==> src/rtl/eth_transmitter_if.sv <==
// eth_transmitter_if: host request/status, frame buffer SRAM port and
// serial link signals of the Ethernet-style serial transmitter.
// master: the transmitter side; slave: the host/SRAM/link side.
interface eth_transmitter_if;
    logic        start;
    logic [10:0] len;
    logic [7:0]  d;
    logic [10:0] a;
    logic        n_cs;
    logic        n_oe;
    logic        sck;
    logic        sda;
    logic        busy;
    logic        done;

    modport master (
        input  start, len, d,
        output a, n_cs, n_oe, sck, sda, busy, done
    );

    modport slave (
        output start, len, d,
        input  a, n_cs, n_oe, sck, sda, busy, done
    );
endinterface

==> src/rtl/eth_transmitter.sv <==
// eth_transmitter: fetches len bytes from a frame buffer SRAM and sends them
// LSB-first on a two-phase serial link (sck low half, sck high half per bit).
// Build option: define ETH_TX_FCS_EN to append an Ethernet CRC-32 FCS
// (reflected 0xEDB88320, init all-ones, sent inverted, LSB-first).
module eth_transmitter (
    input logic              clk,
    input logic              n_rst,
    eth_transmitter_if.master bus
);

    typedef enum logic [2:0] {
        IDLE,
        FETCH,
        SHIFT,
`ifdef ETH_TX_FCS_EN
        FCS,
`endif
        DONE
    } state_t;

    state_t      state_q, state_n;
    logic [10:0] len_q,   len_n;
    logic [10:0] a_q,     a_n;
    logic [7:0]  shreg_q, shreg_n;
    logic [4:0]  bit_q,   bit_n;
    logic        sck_q,   sck_n;
    logic        sda_q,   sda_n;
    logic        more_bytes;

`ifdef ETH_TX_FCS_EN
    logic [31:0] crc_q, crc_n;
    logic [31:0] crc_upd;

    function automatic logic [31:0] crc_step(input logic [31:0] c, input logic b);
        crc_step = {1'b0, c[31:1]} ^ (((c[0] ^ b) == 1'b1) ? 32'hEDB88320 : 32'h0000_0000);
    endfunction
`endif

    // Bytes sent so far is a+1; another byte follows while that is below len.
    assign more_bytes = ({1'b0, a_q} + 12'd1) < {1'b0, len_q};

`ifdef ETH_TX_FCS_EN
    // CRC including the payload bit currently on the wire (shreg[0]).
    assign crc_upd = crc_step(crc_q, shreg_q[0]);
`endif

    // State and datapath registers; reset clears everything so no partial frame resumes.
    always_ff @(posedge clk) begin
        if (!n_rst) begin
            state_q <= IDLE;
            len_q   <= '0;
            a_q     <= '0;
            shreg_q <= '0;
            bit_q   <= '0;
            sck_q   <= 1'b0;
            sda_q   <= 1'b0;
`ifdef ETH_TX_FCS_EN
            crc_q   <= '0;
`endif
        end else begin
            state_q <= state_n;
            len_q   <= len_n;
            a_q     <= a_n;
            shreg_q <= shreg_n;
            bit_q   <= bit_n;
            sck_q   <= sck_n;
            sda_q   <= sda_n;
`ifdef ETH_TX_FCS_EN
            crc_q   <= crc_n;
`endif
        end
    end

    // Next-state and next-datapath logic; sck/sda are produced as registered values.
    always_comb begin
        state_n = state_q;
        len_n   = len_q;
        a_n     = a_q;
        shreg_n = shreg_q;
        bit_n   = bit_q;
        sck_n   = sck_q;
        sda_n   = sda_q;
`ifdef ETH_TX_FCS_EN
        crc_n   = crc_q;
`endif

        unique case (state_q)
            IDLE: begin
                sck_n = 1'b0;
                sda_n = 1'b0;
                a_n   = '0;
                if (bus.start && (bus.len != 11'd0)) begin
                    len_n   = bus.len;
                    state_n = FETCH;
`ifdef ETH_TX_FCS_EN
                    crc_n   = '1;
`endif
                end
            end

            FETCH: begin
                // SRAM data is valid now; first bit goes out with the load.
                sck_n   = 1'b0;
                shreg_n = bus.d;
                sda_n   = bus.d[0];
                bit_n   = '0;
                state_n = SHIFT;
            end

            SHIFT: begin
                if (!sck_q) begin
                    // Phase L -> H: raise sck, sda held at the current bit.
                    sck_n = 1'b1;
                    sda_n = shreg_q[0];
                end else begin
                    sck_n = 1'b0;
`ifdef ETH_TX_FCS_EN
                    crc_n = crc_upd;
`endif
                    if (bit_q == 5'd7) begin
                        if (more_bytes) begin
                            a_n     = a_q + 11'd1;
                            state_n = FETCH;
                        end else begin
                            a_n   = '0;
`ifdef ETH_TX_FCS_EN
                            // Last payload bit is folded in above; FCS bit 0 follows directly.
                            bit_n   = '0;
                            sda_n   = ~crc_upd[0];
                            state_n = FCS;
`else
                            sda_n   = 1'b0;
                            state_n = DONE;
`endif
                        end
                    end else begin
                        shreg_n = {1'b0, shreg_q[7:1]};
                        sda_n   = shreg_q[1];
                        bit_n   = bit_q + 5'd1;
                    end
                end
            end

`ifdef ETH_TX_FCS_EN
            FCS: begin
                if (!sck_q) begin
                    sck_n = 1'b1;
                    sda_n = ~crc_q[0];
                end else begin
                    sck_n = 1'b0;
                    if (bit_q == 5'd31) begin
                        sda_n   = 1'b0;
                        state_n = DONE;
                    end else begin
                        // The CRC register doubles as the FCS shift register.
                        crc_n = {1'b0, crc_q[31:1]};
                        sda_n = ~crc_q[1];
                        bit_n = bit_q + 5'd1;
                    end
                end
            end
`endif

            DONE: begin
                sck_n   = 1'b0;
                sda_n   = 1'b0;
                a_n     = '0;
                state_n = IDLE;
            end

            default: begin
                state_n = IDLE;
            end
        endcase
    end

    assign bus.a    = a_q;
    assign bus.sck  = sck_q;
    assign bus.sda  = sda_q;
    assign bus.busy = (state_q != IDLE) && (state_q != DONE);
    assign bus.done = (state_q == DONE);
    assign bus.n_cs = !((state_q == FETCH) || (state_q == SHIFT));
    assign bus.n_oe = !((state_q == FETCH) || (state_q == SHIFT));

endmodule
==> src/flat_wrapper.sv <==
// flat-port wrapper written by rule: the top's interface ports become plain ports
module eth_transmitter_flat 
  (clk, n_rst, bus_start, bus_len, bus_d, bus_a, bus_n_cs, bus_n_oe, bus_sck, bus_sda, bus_busy, bus_done);
  eth_transmitter_if bus_i ();
  input logic clk;
  input logic n_rst;
  input wire logic [$bits(bus_i.start)-1:0] bus_start;
  input wire logic [$bits(bus_i.len)-1:0] bus_len;
  input wire logic [$bits(bus_i.d)-1:0] bus_d;
  output wire logic [$bits(bus_i.a)-1:0] bus_a;
  output wire logic [$bits(bus_i.n_cs)-1:0] bus_n_cs;
  output wire logic [$bits(bus_i.n_oe)-1:0] bus_n_oe;
  output wire logic [$bits(bus_i.sck)-1:0] bus_sck;
  output wire logic [$bits(bus_i.sda)-1:0] bus_sda;
  output wire logic [$bits(bus_i.busy)-1:0] bus_busy;
  output wire logic [$bits(bus_i.done)-1:0] bus_done;
  assign bus_i.start = bus_start;
  assign bus_i.len = bus_len;
  assign bus_i.d = bus_d;
  assign bus_a = bus_i.a;
  assign bus_n_cs = bus_i.n_cs;
  assign bus_n_oe = bus_i.n_oe;
  assign bus_sck = bus_i.sck;
  assign bus_sda = bus_i.sda;
  assign bus_busy = bus_i.busy;
  assign bus_done = bus_i.done;
  eth_transmitter u_core (.clk(clk), .n_rst(n_rst), .bus(bus_i));
endmodule
==> config.mk <==
export PLATFORM = asap7
export DESIGN_NAME = eth_transmitter_flat
export DESIGN_NICKNAME = d
export VERILOG_FILES = /design/src/rtl/eth_transmitter_if.sv /design/src/rtl/eth_transmitter.sv /design/src/flat_wrapper.sv
export SDC_FILE = /design/constraint.sdc
export NUM_CORES = 1
export LEC_CHECK = 0
export BUFFER_PORTS_ARGS = -buffer_cell BUFx2_ASAP7_75t_R
export CAP_MARGIN = 20
export CORE_ASPECT_RATIO = 0.5
export CORE_MARGIN = 0.75
export CORE_UTILIZATION = 62
export CORNER = BC
export DETAILED_ROUTE_END_ITERATION = 12
export GPL_TIMING_DRIVEN = 0
export PLACE_DENSITY = 0.87
export SYNTH_ARGS = -nofsm -noshare
export SYNTH_HDL_FRONTEND = slang
export SYNTH_SLANG_ARGS = --single-unit
==> constraint.sdc <==
# times in ps, capacitances in fF
create_clock -name clk -period 570 [get_ports clk]
set_input_delay 114 -clock clk [delete_from_list [all_inputs] [get_ports clk]]
set_output_delay 114 -clock clk [all_outputs]
set_load 1 [all_outputs]
# --- Word-level counts from Yosys, hierarchy flattened ---
# Cells that the tools add are included.
classes:
  mux: 21
  n_lt_le_gt_ge: 1
  reduce_logical: 18
  eq_ne: 10
  add_sub_neg: 3
ops:
  columns: ["op", "count"]
  rows:
  - ["11-bit 2-to-1 mux", 3]
  - ["11-bit one-hot mux with 2 select lines", 1]
  - ["8-bit 2-to-1 mux", 2]
  - ["8-bit one-hot mux with 2 select lines", 1]
  - ["11-bit by 1-bit adder with 12-bit output, second input constant", 1]
  - ["12-bit by 11-bit less-than comparator with 1-bit output", 1]
  - ["11-bit by 1-bit adder with 11-bit output, second input constant", 1]
  - ["11-bit nonzero test", 1]
  - ["5-bit 2-to-1 mux", 2]
  - ["5-bit one-hot mux with 2 select lines", 1]
  - ["3-bit 2-to-1 mux", 3]
  - ["3-bit one-hot mux with 3 select lines", 1]
  - ["3-bit AND reduction", 3]
  - ["3-bit by 2-bit == test with 1-bit output, second input constant", 2]
  - ["2-bit by 1-bit inequality test with 1-bit output, second input constant", 3]
  - ["2-bit nonzero test", 3]
  - ["3-bit nonzero test", 2]
  - ["5-bit by 1-bit adder with 5-bit output, second input constant", 1]
  - ["5-bit by 3-bit == test with 1-bit output, second input constant", 1]
  - ["1-bit 2-to-1 mux", 4]
  - ["4-bit inequality test, second input constant", 1]
  - ["2-bit AND reduction", 2]
  - ["3-bit by 1-bit == test with 1-bit output, second input constant", 1]
  - ["3-bit logical NOT", 1]
  - ["10 further kinds", 11]
totals:
  in_bits: 22
  elab_cells: 60
  register_bits: 40
  out_inout_bits: 17

# --- Depth between registers and ports, before layout ---
# Gate-level depths: netlist of the first run.
depth:
  ltp_word: 6
  ltp_mapped: 10
  mapped_depth_nobuf: 8

# --- Worst setup path before layout of the first run ---
# No wires, ideal clock.
synth_timing:
  kind: "register -> register"
  startpoint: "register u_core.a_q[2] (netlist: u_core.bus.a[2])"
  endpoint: "register u_core.a_q[5] (netlist: u_core.bus.a[5])"
  t_required_ps: 564.5
  setup_time_ps: 5.5
  path_stages_with_launch: 11
  arrival_ps: 278.6
  synth_period_minus_slack_ps: 284.1
  path_buffers: 2
  slack_ps: 285.9
  cell_sequence: "DFFHQNx1 BUFx6f OR5x1 BUFx3 OR5x1 XNOR2x1 AO22x2 OR3x1 OA211x2 AO32x1 AND2x4"
synth_via:
  elab_chain_len: 6
  elab_cells_between_ends: 7
  cone_classes: "2 x add/sub; 1 x order compare; 4 x mux"
synth_lines:
  columns: ["item", "line", "rtl"]
  rows:
  - ["start, declared", "eth_transmitter.sv:23", "logic [10:0] a_q, a_n;"]
  - ["start signal, assigned", "eth_transmitter.sv:63", "a_q <= a_n;"]
  - ["11-bit by 1-bit adder with 12-bit output", "eth_transmitter.sv:40", "assign more_bytes = ({1'b0, a_q} + 12'd1) < {1'b0, len_q};"]
  - ["12-bit by 11-bit less-than comparator with 1-bit output", "eth_transmitter.sv:40", null]
  - ["11-bit 2-to-1 mux (*)", "eth_transmitter.sv:121", "if (more_bytes) begin"]
  - ["11-bit 2-to-1 mux (*)", "eth_transmitter.sv:120", "if (bit_q == 5'd7) begin"]
  - ["11-bit 2-to-1 mux (*)", "eth_transmitter.sv:111", "if (!sck_q) begin"]
  - ["11-bit one-hot mux with 2 select lines (*)", "eth_transmitter.sv:87", "unique case (state_q)"]
# Every way passes the cells marked *; elsewhere a longest branch is shown, timed or not. The select of a mux whose other input is x is not followed.
# A chain may end at the register's enable or synchronous reset.

# --- Worst setup path in the final report of the first run ---
layout_timing:
  startpoint: "register u_core.state_q[0]"
  endpoint: "output bus_n_oe"
layout_via:
  elab_chain_len: 3
  elab_cells_between_ends: 4
  cone_classes: "2 x eq/ne; 2 x reduce/logical"
layout_lines:
  columns: ["item", "line", "rtl"]
  rows:
  - ["start, declared", "eth_transmitter.sv:21", "state_t state_q, state_n;"]
  - ["start signal, assigned", "eth_transmitter.sv:61", "state_q <= state_n;"]
  - ["3-bit by 1-bit == test with 1-bit output / 3-bit by 2-bit == test with 1-bit output (equally long branches)", "eth_transmitter.sv:183", "assign bus.n_oe = !((state_q == FETCH) || (state_q == SHIFT));"]
  - ["1-bit logical OR (*)", "eth_transmitter.sv:183", null]
  - ["1-bit logical NOT (*)", "eth_transmitter.sv:183", null]
  - ["end, declared", "flat_wrapper.sv:12", "output wire logic [$bits(bus_i.n_oe)-1:0] bus_n_oe;"]
# Every way passes the cells marked *; elsewhere a longest branch is shown, timed or not.

==> flow_summary.yaml, run 1 <==
placed_design:
  port_buffers: 37
  preCtsSetupSlack_ps: 266
  routabilityCongestion: 0.583
  dp_hpwl_um: 497
clock_tree:
  cts_resized: 0
  cts_hold_buf: 0
  clock_sinks: 39
  numCtsBuffers: 5
  cts_tree: "built"
  clk_pin_slew_ps: 31
  cts_setup_buffers: 0
  clk_path_buf_depth: 2
  htreeDepth: 2
  clk_latency_ps: 41
  root_buffer: "BUFx2"
setup_path:
  reg2reg_slack_ps: 270
  worstReg2RegStart: "u_core.bus.a[0]$_SDFFE_PN0P_"
  end_kind: "primary output"
  rr_worst_depth: 10
  r2r_end: "u_core.bus.a[5]$_SDFFE_PN0P_"
  cp-start-kind: "register"
  critPathMaxFanout: 10
  critPathArrivalTime_ps: 205
  worstSetupPathType: "register to primary output"
  crit_required_ps: 456
logic_synthesis:
  synthCells: 278
  synth_area_leaders: "DFFHQNx1, OA21x2, AO21x1, OA211x2, AND3x1"
  synth_cell_types: 36
  yosysMostFrequentCell: "DFFHQNx1"
  seq_area_frac_synth: 0.335
  async_flop_share: 0
  synth_common_cells: "DFFHQNx1, INVx1, OA21x2, AO21x1, AND3x1"
  ys.flop_type: "DFFHQNx1"
  ys_seq_elements: 39
  synth_nets: 300
  yosysTopAreaCell: "DFFHQNx1"
  netlist_area_um2: 33.9
  avgSynthCellArea_um2: 0.122
  synth_top_area_share: 0.335
  ys_warn_count: 1
floorplan:
  die_area_um2: 80.5
  num_rows: 19
  die_height_um: 6.73
  coreArea_um2: 53.5
  io_pins: 39
  start_util: 0.635
  die_x_um: 12.0
sta:
  rsz0062_at_grt: "no"
  finalSetupViolCount: 0
  period_needed_ps: 319
  hold_violations: 0
  tns_ps: 0
  max_freq_mhz: 3130
  finalWorstSetupSlack_ps: 251
  max_slew_margin: 0.844
  worst_slew_pin_slew_ps: 49.9
  post-route-period-util: 0.560
  fin_worst_skew_ps: 4.55
  maxSlewViolCount: 0
layout:
  final_layout_size_suffix_gt1_frac: 0.402
  fin_nets: 344
  syn_to_final_growth_pct: 15.6
  antenna_cells: 0
  fillers: 283
status:
  status: "finished, final reports clean"
routing:
  drc: 0
  first_pass_iters: 4
  routed-wl-m4_um: 72
  routed.top_layer: "M5"
  routed_wl_um: 655
  ant_nets: 0
  via_per_inst: 7.58
  vias: 2738
  wl_per_cell_um: 1.81
  wl_m3_um: 314
  wl_m2_um: 241
  drt-initial-drc-count: 92
grt:
  grt.total_usage: 0.106
  grt_pass1_vias: 2512
  grt_max_degree: 14
  grt_pass1_wl_um: 1080
  overflow: 0
power:
  powerDensity_mw_per_mm2: 6730
  ir_worst_vdd_uv: 3720
  leakage_nw: 26.4
run:
  drv_cap: 0
min_path:
  hp-start: "u_core.bus.sck$_SDFF_PN0_"
  holdPathStages: 1
  hold_path_end: "u_core.bus.sck$_SDFF_PN0_"
  worstHoldPathType: "register to register"
[through the flow]
| step | total power, mW | std cells | cell area, um2 | util | hold slack (ps) |
|---|---|---|---|---|---|
| after floorplan | 0.150 | 278 | 33.9 | - | 40.1 |
| after global placement | 0.158 | 353 | 37.7 | 0.706 | 42.7 |
| after detailed placement | 0.159 | 353 | 37.7 | 0.706 | 42.3 |
| after CTS | 0.264 | 361 | 39.2 | 0.733 | 44.3 |
| after global routing | 0.271 | 361 | 39.2 | 0.733 | 46.7 |
| final | 0.264 | 361 | 39.2 | 0.733 | 44.5 |
[metal layers]
layer	GRT usage	vias up
M7	0	-
M6	0	0
M5	0.0254	0
M3	0.214	191
M1	-	1085
M4	0.0349	44
M2	0.240	1418
[power breakdown]
part	internal, mW	total (mW)	switching, mW
sequential	0.109	0.113	0.00382
clock	0.0704	0.108	0.0380
combinational	0.0222	0.0425	0.0203
total	0.202	0.264	0.0621
[cells in the final DEF, fill, tap and decap left out, types with 10 or more instances in the layout]
master / n
AND2x2: 10
AND3x1: 18
AO21x1: 21
AO32x1: 10
BUFx2: 56
DFFHQNx1: 39
INVx1: 34
NAND2x1: 13
NOR2x1: 13
OA211x2: 15
OA21x2: 27
[how the worst max path moves through the flow]
stage | startpoint | endpoint | slack, ps | depth (start not counted)
2_1_floorplan | u_core.bus.a[2]$_SDFFE_PN0P_ | u_core.bus.a[5]$_SDFFE_PN0P_ | 286 | 10
3_3_place_gp | bus_len[3] | u_core.len_q[6]$_SDFFE_PN0P_ | 268 | 7
3_5_place_dp | bus_len[9] | u_core.len_q[6]$_SDFFE_PN0P_ | 266 | 7
4_1_cts | u_core.state_q[0]$_SDFFE_PN0P_ | bus_n_oe | 251 | 6
5_1_grt | u_core.state_q[0]$_SDFFE_PN0P_ | bus_n_oe | 239 | 6
6_report | u_core.state_q[0]$_SDFFE_PN0P_ | bus_n_oe | 251 | 6
[cell families after synthesis]
logic type               Yosys count  synth area share
AO/OA/AOI/OAI                     91             0.296
flip-flops                        39             0.335
adder cells (fa/ha/maj)            1           0.00387
AND/OR/NAND/NOR                   89             0.248
XOR/XNOR                           6            0.0288
buffers and inverters             52            0.0885
[registers in the layout, indices dropped and copies added (netlist names)]
| register | count |
|---|---|
| u_core.shreg_q | 8 |
| u_core.bus.sck | 1 |
| u_core.bit_q | 5 |
| u_core.state_q | 2 |
| u_core.bus.a | 11 |
| u_core.bus.sda | 1 |
| u_core.len_q | 11 |
[area by class of cell]
| type | count | area [um2] | share of cell area |
|---|---|---|---|
| inverters | 34 | 1.49 | 0.0379 |
| well taps | 38 | 1.11 | 0.0283 |
| multi-input cells | 187 | 19.6 | 0.499 |
| plain buffers | 18 | 1.52 | 0.0387 |
| clock buffers | 8 | 1.47 | 0.0376 |
| flip-flops and latches | 39 | 11.4 | 0.290 |
| repair buffers | 37 | 2.70 | 0.0688 |
[worst max-delay path, stage by stage (launching register included)]
cell      delay, ps
DFFHQNx1         54
INVx1            32
NAND2x1          23
NAND2x1          18
INVx1            10
BUFx2            14
BUFx2            13
No activity file was read; power rests on OpenSTA's default activity.
==> run 2: changes to the inputs <==
--- a/config.mk
+++ b/config.mk
@@ -9,11 +9,11 @@
 export CAP_MARGIN = 20
 export CORE_ASPECT_RATIO = 0.5
 export CORE_MARGIN = 0.75
-export CORE_UTILIZATION = 62
+export CORE_UTILIZATION = 57
 export CORNER = BC
 export DETAILED_ROUTE_END_ITERATION = 12
 export GPL_TIMING_DRIVEN = 0
-export PLACE_DENSITY = 0.87
+export PLACE_DENSITY = 0.81
 export SYNTH_ARGS = -nofsm -noshare
 export SYNTH_HDL_FRONTEND = slang
 export SYNTH_SLANG_ARGS = --single-unit
==> constraint.sdc (replaced) <==
# times in ps, capacitances in fF
create_clock -name clk -period 310 [get_ports clk]
set_input_delay 62 -clock clk [delete_from_list [all_inputs] [get_ports clk]]
set_output_delay 62 -clock clk [all_outputs]
set_load 1 [all_outputs]
==> run 2 against run 1 <==
Compared with the run above:
- clock power grew 62%
- global-route usage shrank 0.90 points
- die area grew 7.2%
- final cell count is the same
- worst hold slack lost 4.7 ps
- flip-flop and latch count is the same
- critical endpoint is now u_core.bus.a[5]$_SDFFE_PN0P_
- wire length grew 1.8%
- clock-buffer cell count is the same
==> flow_summary.yaml, run 2 (synthesis results as in run 1) <==
setup_path:
  cp-start-kind: "register"
  crit_chain: "BUFx4f > OR5x1 > BUFx3 > OR5x1 > XNOR2x1 > AO22x2 > OR3x1 > OA211x2 > AO32x1 > AND2x4"
  worstSetupPathType: "register to register"
  cp_top_family: "simple AND/OR/NAND/NOR gates"
  max_stage_delay_ps: 43
  critPathMaxFanout: 10
  crit_buf_inv: 2
  crit_required_ps: 350
  reg2reg_slack_ps: 8
  critPathSlowestCell: "OR5x1"
  end_kind: "register"
  critPathArrivalTime_ps: 342
  crit_top_cell: "OR5x1"
floorplan:
  num_rows: 19
  die_height_um: 6.96
  start_util: 0.609
  die_x_um: 12.4
  io_pins: 39
  coreArea_um2: 55.7
  die_area_um2: 86.3
layout:
  final_layout_size_suffix_gt1_frac: 0.402
  final_cell_mix: "BUFx2, DFFHQNx1, INVx1"
  layout_commonest_cell: "BUFx2"
  antenna_cells: 0
  syn_to_final_growth_pct: 14.9
  fin_nets: 344
  final_cell_area_um2: 39.0
sta:
  fin_worst_skew_ps: 2.89
  holdWs_ps: 39.8
  maxSlewViolCount: 0
  max_slew_margin: 0.844
  hold_violations: 0
  worst_slew_pin_slew_ps: 49.9
  post-route-period-util: 0.975
  period_needed_ps: 302
  max_freq_mhz: 3310
  rsz0062_at_grt: "no"
  finalSetupViolCount: 0
  tns_ps: 0
clock_tree:
  clk_latency_ps: 43
  htreeDepth: 2
  clk_pin_slew_ps: 19
  clock_sinks: 39
  numCtsBuffers: 5
  cts_resized: 0
  clk_path_buf_depth: 2
  cts_hold_buf: 0
  cts_setup_buffers: 0
  root_buffer: "BUFx4"
  cts_tree: "built"
power:
  seq_power_share: 0.451
  p_sw_mw: 0.112
  combPwrFrac: 0.169
  power.total_mw: 0.460
  powerDensity_mw_per_mm2: 11800
  leakage_nw: 26.1
  ir_worst_vdd_uv: 6840
  clkPwrFrac: 0.379
  netSwitchingFraction: 0.242
  intPower_mw: 0.349
routing:
  vias: 2724
  ant_nets: 0
  wl_m2_um: 262
  drt-initial-drc-count: 49
  via_per_inst: 7.55
  wl_m3_um: 310
  wl_per_cell_um: 1.85
  routed_wl_um: 667
  first_pass_iters: 4
  routed-wl-m4_um: 69
  drc: 0
grt:
  m3_usage: 0.182
  overflow: 0
  grt_pass1_wl_um: 1100
  grt_pass1_vias: 2553
  grt_max_degree: 13
  globalRoutem2Util: 0.234
  grt-busiest-layer: "M2"
  grt.m4_usage: 0.0272
  grt.total_usage: 0.0968
placed_design:
  routabilityCongestion: 0.587
  port_buffers: 37
  dp_hpwl_um: 494
  placed_area_um2: 37.7
status:
  status: "finished, final reports clean"
run:
  drv_cap: 0
min_path:
  worstHoldPathType: "input port to register"
## run 2: worst reg2reg max path: stages (launching register included)
cell,delay (ps)
DFFHQNx1,39
BUFx4f,20
OR5x1,30
BUFx3,21
OR5x1,44
XNOR2x1,25
AO22x2,24
OR3x1,25
OA211x2,32
AO32x1,27
AND2x4,14
## run 2: final cells by class
| type | count | area (um2) |
|---|---|---|
| Timing Repair Buffer | 37 | 2.70 |
| Sequential cell | 39 | 11.4 |
| Buffer | 18 | 1.52 |
| Clock buffer | 8 | 1.25 |
| Inverter | 34 | 1.49 |
| Fill cell | 325 | 16.7 |
| Multi-Input combinational cell | 187 | 19.6 |
| Tap cell | 38 | 1.11 |
## run 2: path summary, 6_finish.rpt
path	start	end	depth (start not counted)
worst max-delay path	u_core.bus.a[0]$_SDFFE_PN0P_	u_core.bus.a[5]$_SDFFE_PN0P_	10
worst min-delay path	bus_len[4]	u_core.len_q[4]$_SDFFE_PN0P_	2
worst max register to register	u_core.bus.a[0]$_SDFFE_PN0P_	u_core.bus.a[5]$_SDFFE_PN0P_	10
worst min register to register	u_core.bus.sck$_SDFF_PN0_	u_core.bus.sck$_SDFF_PN0_	1
## run 2: per-stage QoR
stage                     instances   util  setup WS (ps)
after detailed placement        353  0.678           11.3
after CTS                       361  0.700           10.1
final                           361  0.700           7.79
after floorplan                 278      -           25.9
after global placement          353  0.678           14.1
after global routing            361  0.700          0.804
## run 2: metal layers
layer  vias to the layer above  share of wire
M1                        1085              -
M2                        1417           0.39
M3                         187           0.46
M4                          35           0.10
M5                           0          0.036
M6                           0              0
M7                           -              0
## run 2: power groups by stage
stage | clock network [mW] | registers [mW] | logic (mW)
3_3_place_gp | 0 | 0.215 | 0.0767
6_report | 0.175 | 0.208 | 0.0779
5_1_grt | 0.181 | 0.208 | 0.0815
3_5_place_dp | 0 | 0.215 | 0.0773
2_1_floorplan | 0 | 0.214 | 0.0626
4_1_cts | 0.175 | 0.208 | 0.0777
==> run 3: changes to the inputs <==
--- a/config.mk
+++ b/config.mk
@@ -7,13 +7,14 @@
 export LEC_CHECK = 0
 export BUFFER_PORTS_ARGS = -buffer_cell BUFx2_ASAP7_75t_R
 export CAP_MARGIN = 20
+export CELL_PAD_IN_SITES_DETAIL_PLACEMENT = 1
+export CELL_PAD_IN_SITES_GLOBAL_PLACEMENT = 2
 export CORE_ASPECT_RATIO = 0.5
 export CORE_MARGIN = 0.75
-export CORE_UTILIZATION = 57
+export CORE_UTILIZATION = 37
 export CORNER = BC
 export DETAILED_ROUTE_END_ITERATION = 12
-export GPL_TIMING_DRIVEN = 0
-export PLACE_DENSITY = 0.81
+export PLACE_DENSITY_LB_ADDON = 0.1
 export SYNTH_ARGS = -nofsm -noshare
 export SYNTH_HDL_FRONTEND = slang
 export SYNTH_SLANG_ARGS = --single-unit
==> run 3 against run 2 <==
Compared with the run above:
- wire length is 16% higher
- combinational power about the same
- global-route usage shrank 1.9 points
- clock-buffer cell count unchanged
- register-to-register slack better by 16 ps
- non-clock buffer count shrank 11
- fmax increased by 5.8%
- core utilization fell by 26 points
- worst setup slack improved by 16 ps
- cell area shrank 1.6%
==> flow_summary.yaml, run 3 (synthesis results as in run 1) <==
status:
  status: "finished, final reports clean"
grt:
  grt.total_usage: 0.0775
  grt_pass1_wl_um: 1200
  overflow: 0
  grt_max_degree: 46
  grt_pass1_vias: 2521
placed_design:
  routabilityCongestion: 0.531
  dp_hpwl_um: 559
  place_inst: 352
  placed_area_um2: 37.1
  port_buffers: 38
  preCtsSetupSlack_ps: 23.6
routing:
  vias: 2708
  drc: 0
  wl_m2_um: 355
  via_per_inst: 7.52
  first_pass_iters: 2
  ant_nets: 0
  wl_per_cell_um: 2.14
  routed_wl_um: 771
  drt-initial-drc-count: 74
  routed-wl-m4_um: 45
  wl_m3_um: 343
layout:
  final_layout_size_suffix_gt1_frac: 0.381
  final_cell_mix: "BUFx2, DFFHQNx1, INVx1"
  fin_util: 0.439
  antenna_cells: 0
  fin_cells: 360
  syn_to_final_growth_pct: 13.1
  fillers: 581
  fin_nets: 333
  final_cell_area_um2: 38.4
setup_path:
  cp_top_family: "simple AND/OR/NAND/NOR gates"
  end_kind: "register"
  critPathMaxFanout: 7
  crit_top_cell: "OA211x2"
  cp-start-kind: "register"
  crit_chain: "OR5x1 > BUFx3 > OR2x2 > XNOR2x2 > OR4x1 > OA211x2 > OA211x2 > AO32x1 > AND2x4"
  critPathArrivalTime_ps: 329
  critPathSlowestCell: "DFFHQNx1"
  max_stage_delay_ps: 50
  worstSetupPathType: "register to register"
  crit_required_ps: 353
  crit_buf_inv: 1
floorplan:
  io_pins: 39
  start_util: 0.388
  die_x_um: 15.0
  die_height_um: 8.27
  coreArea_um2: 87.5
  num_rows: 24
  die_area_um2: 124
clock_tree:
  htreeDepth: 2
  cts_resized: 0
  cts_tree: "built"
  numCtsBuffers: 5
  clk_path_buf_depth: 2
  clk_pin_slew_ps: 18
  cts_hold_buf: 0
  cts_setup_buffers: 0
  clk_latency_ps: 43
  clock_sinks: 39
  root_buffer: "BUFx4"
min_path:
  worstHoldPathType: "input port to register"
sta:
  period_needed_ps: 286
  max_freq_mhz: 3500
  finalWorstSetupSlack_ps: 24.3
  rsz0062_at_grt: "no"
  hold_violations: 0
  post-route-period-util: 0.922
  maxSlewViolCount: 0
  worst_slew_pin_slew_ps: 122
  finalSetupViolCount: 0
  tns_ps: 0
  fin_worst_skew_ps: 2.14
  holdWs_ps: 39.7
  max_slew_margin: 0.620
power:
  power.total_mw: 0.462
  ir_worst_vdd_uv: 2940
  powerDensity_mw_per_mm2: 12000
  leakage_nw: 25.0
run:
  drv_cap: 0
## run 3: changes by cell type in the layout (fill, tap and decap cells not counted), sizes merged
cell | previous run | this run
BUF | 63 | 52
## run 3: worst register-to-register path: stages (launching register included)
cell	delay, ps
DFFHQNx1	50
OR5x1	45
BUFx3	22
OR2x2	23
XNOR2x2	21
OR4x1	24
OA211x2	29
OA211x2	31
AO32x1	27
AND2x4	14
## run 3: layout make-up
class,count,area (um2),share of cell area
Inverter,34,1.49,0.0388
Sequential cell,39,11.4,0.296
Tap cell,48,1.40,0.0365
Clock buffer,8,1.25,0.0327
Timing Repair Buffer,44,3.30,0.0859
Multi-Input combinational cell,187,19.6,0.510
## run 3: path summary, 6_finish.rpt
kind                                   endpoint  slack (ps)                    startpoint  cells past startpoint
hold reg to reg       u_core.bus.sck$_SDFF_PN0_          43     u_core.bus.sck$_SDFF_PN0_                      1
hold / removal    u_core.len_q[10]$_SDFFE_PN0P_          40                   bus_len[10]                      2
setup / recovery   u_core.bus.a[5]$_SDFFE_PN0P_          24  u_core.bus.a[4]$_SDFFE_PN0P_                      9
setup reg to reg   u_core.bus.a[5]$_SDFFE_PN0P_          24  u_core.bus.a[4]$_SDFFE_PN0P_                      9
## run 3: power breakdown
| group | internal, mW | switching, mW |
|---|---|---|
| combinational | 0.0397 | 0.0384 |
| clock | 0.107 | 0.0691 |
| sequential | 0.201 | 0.00677 |
| total | 0.348 | 0.114 |
## run 3: layer usage
layer,vias to the layer above,GRT usage,part of all wire
M7,-,0,0
M6,0,0,0
M5,0,0.0245,0.035
M4,30,0.0252,0.058
M3,121,0.140,0.44
M2,1494,0.187,0.46
M1,1063,-,-
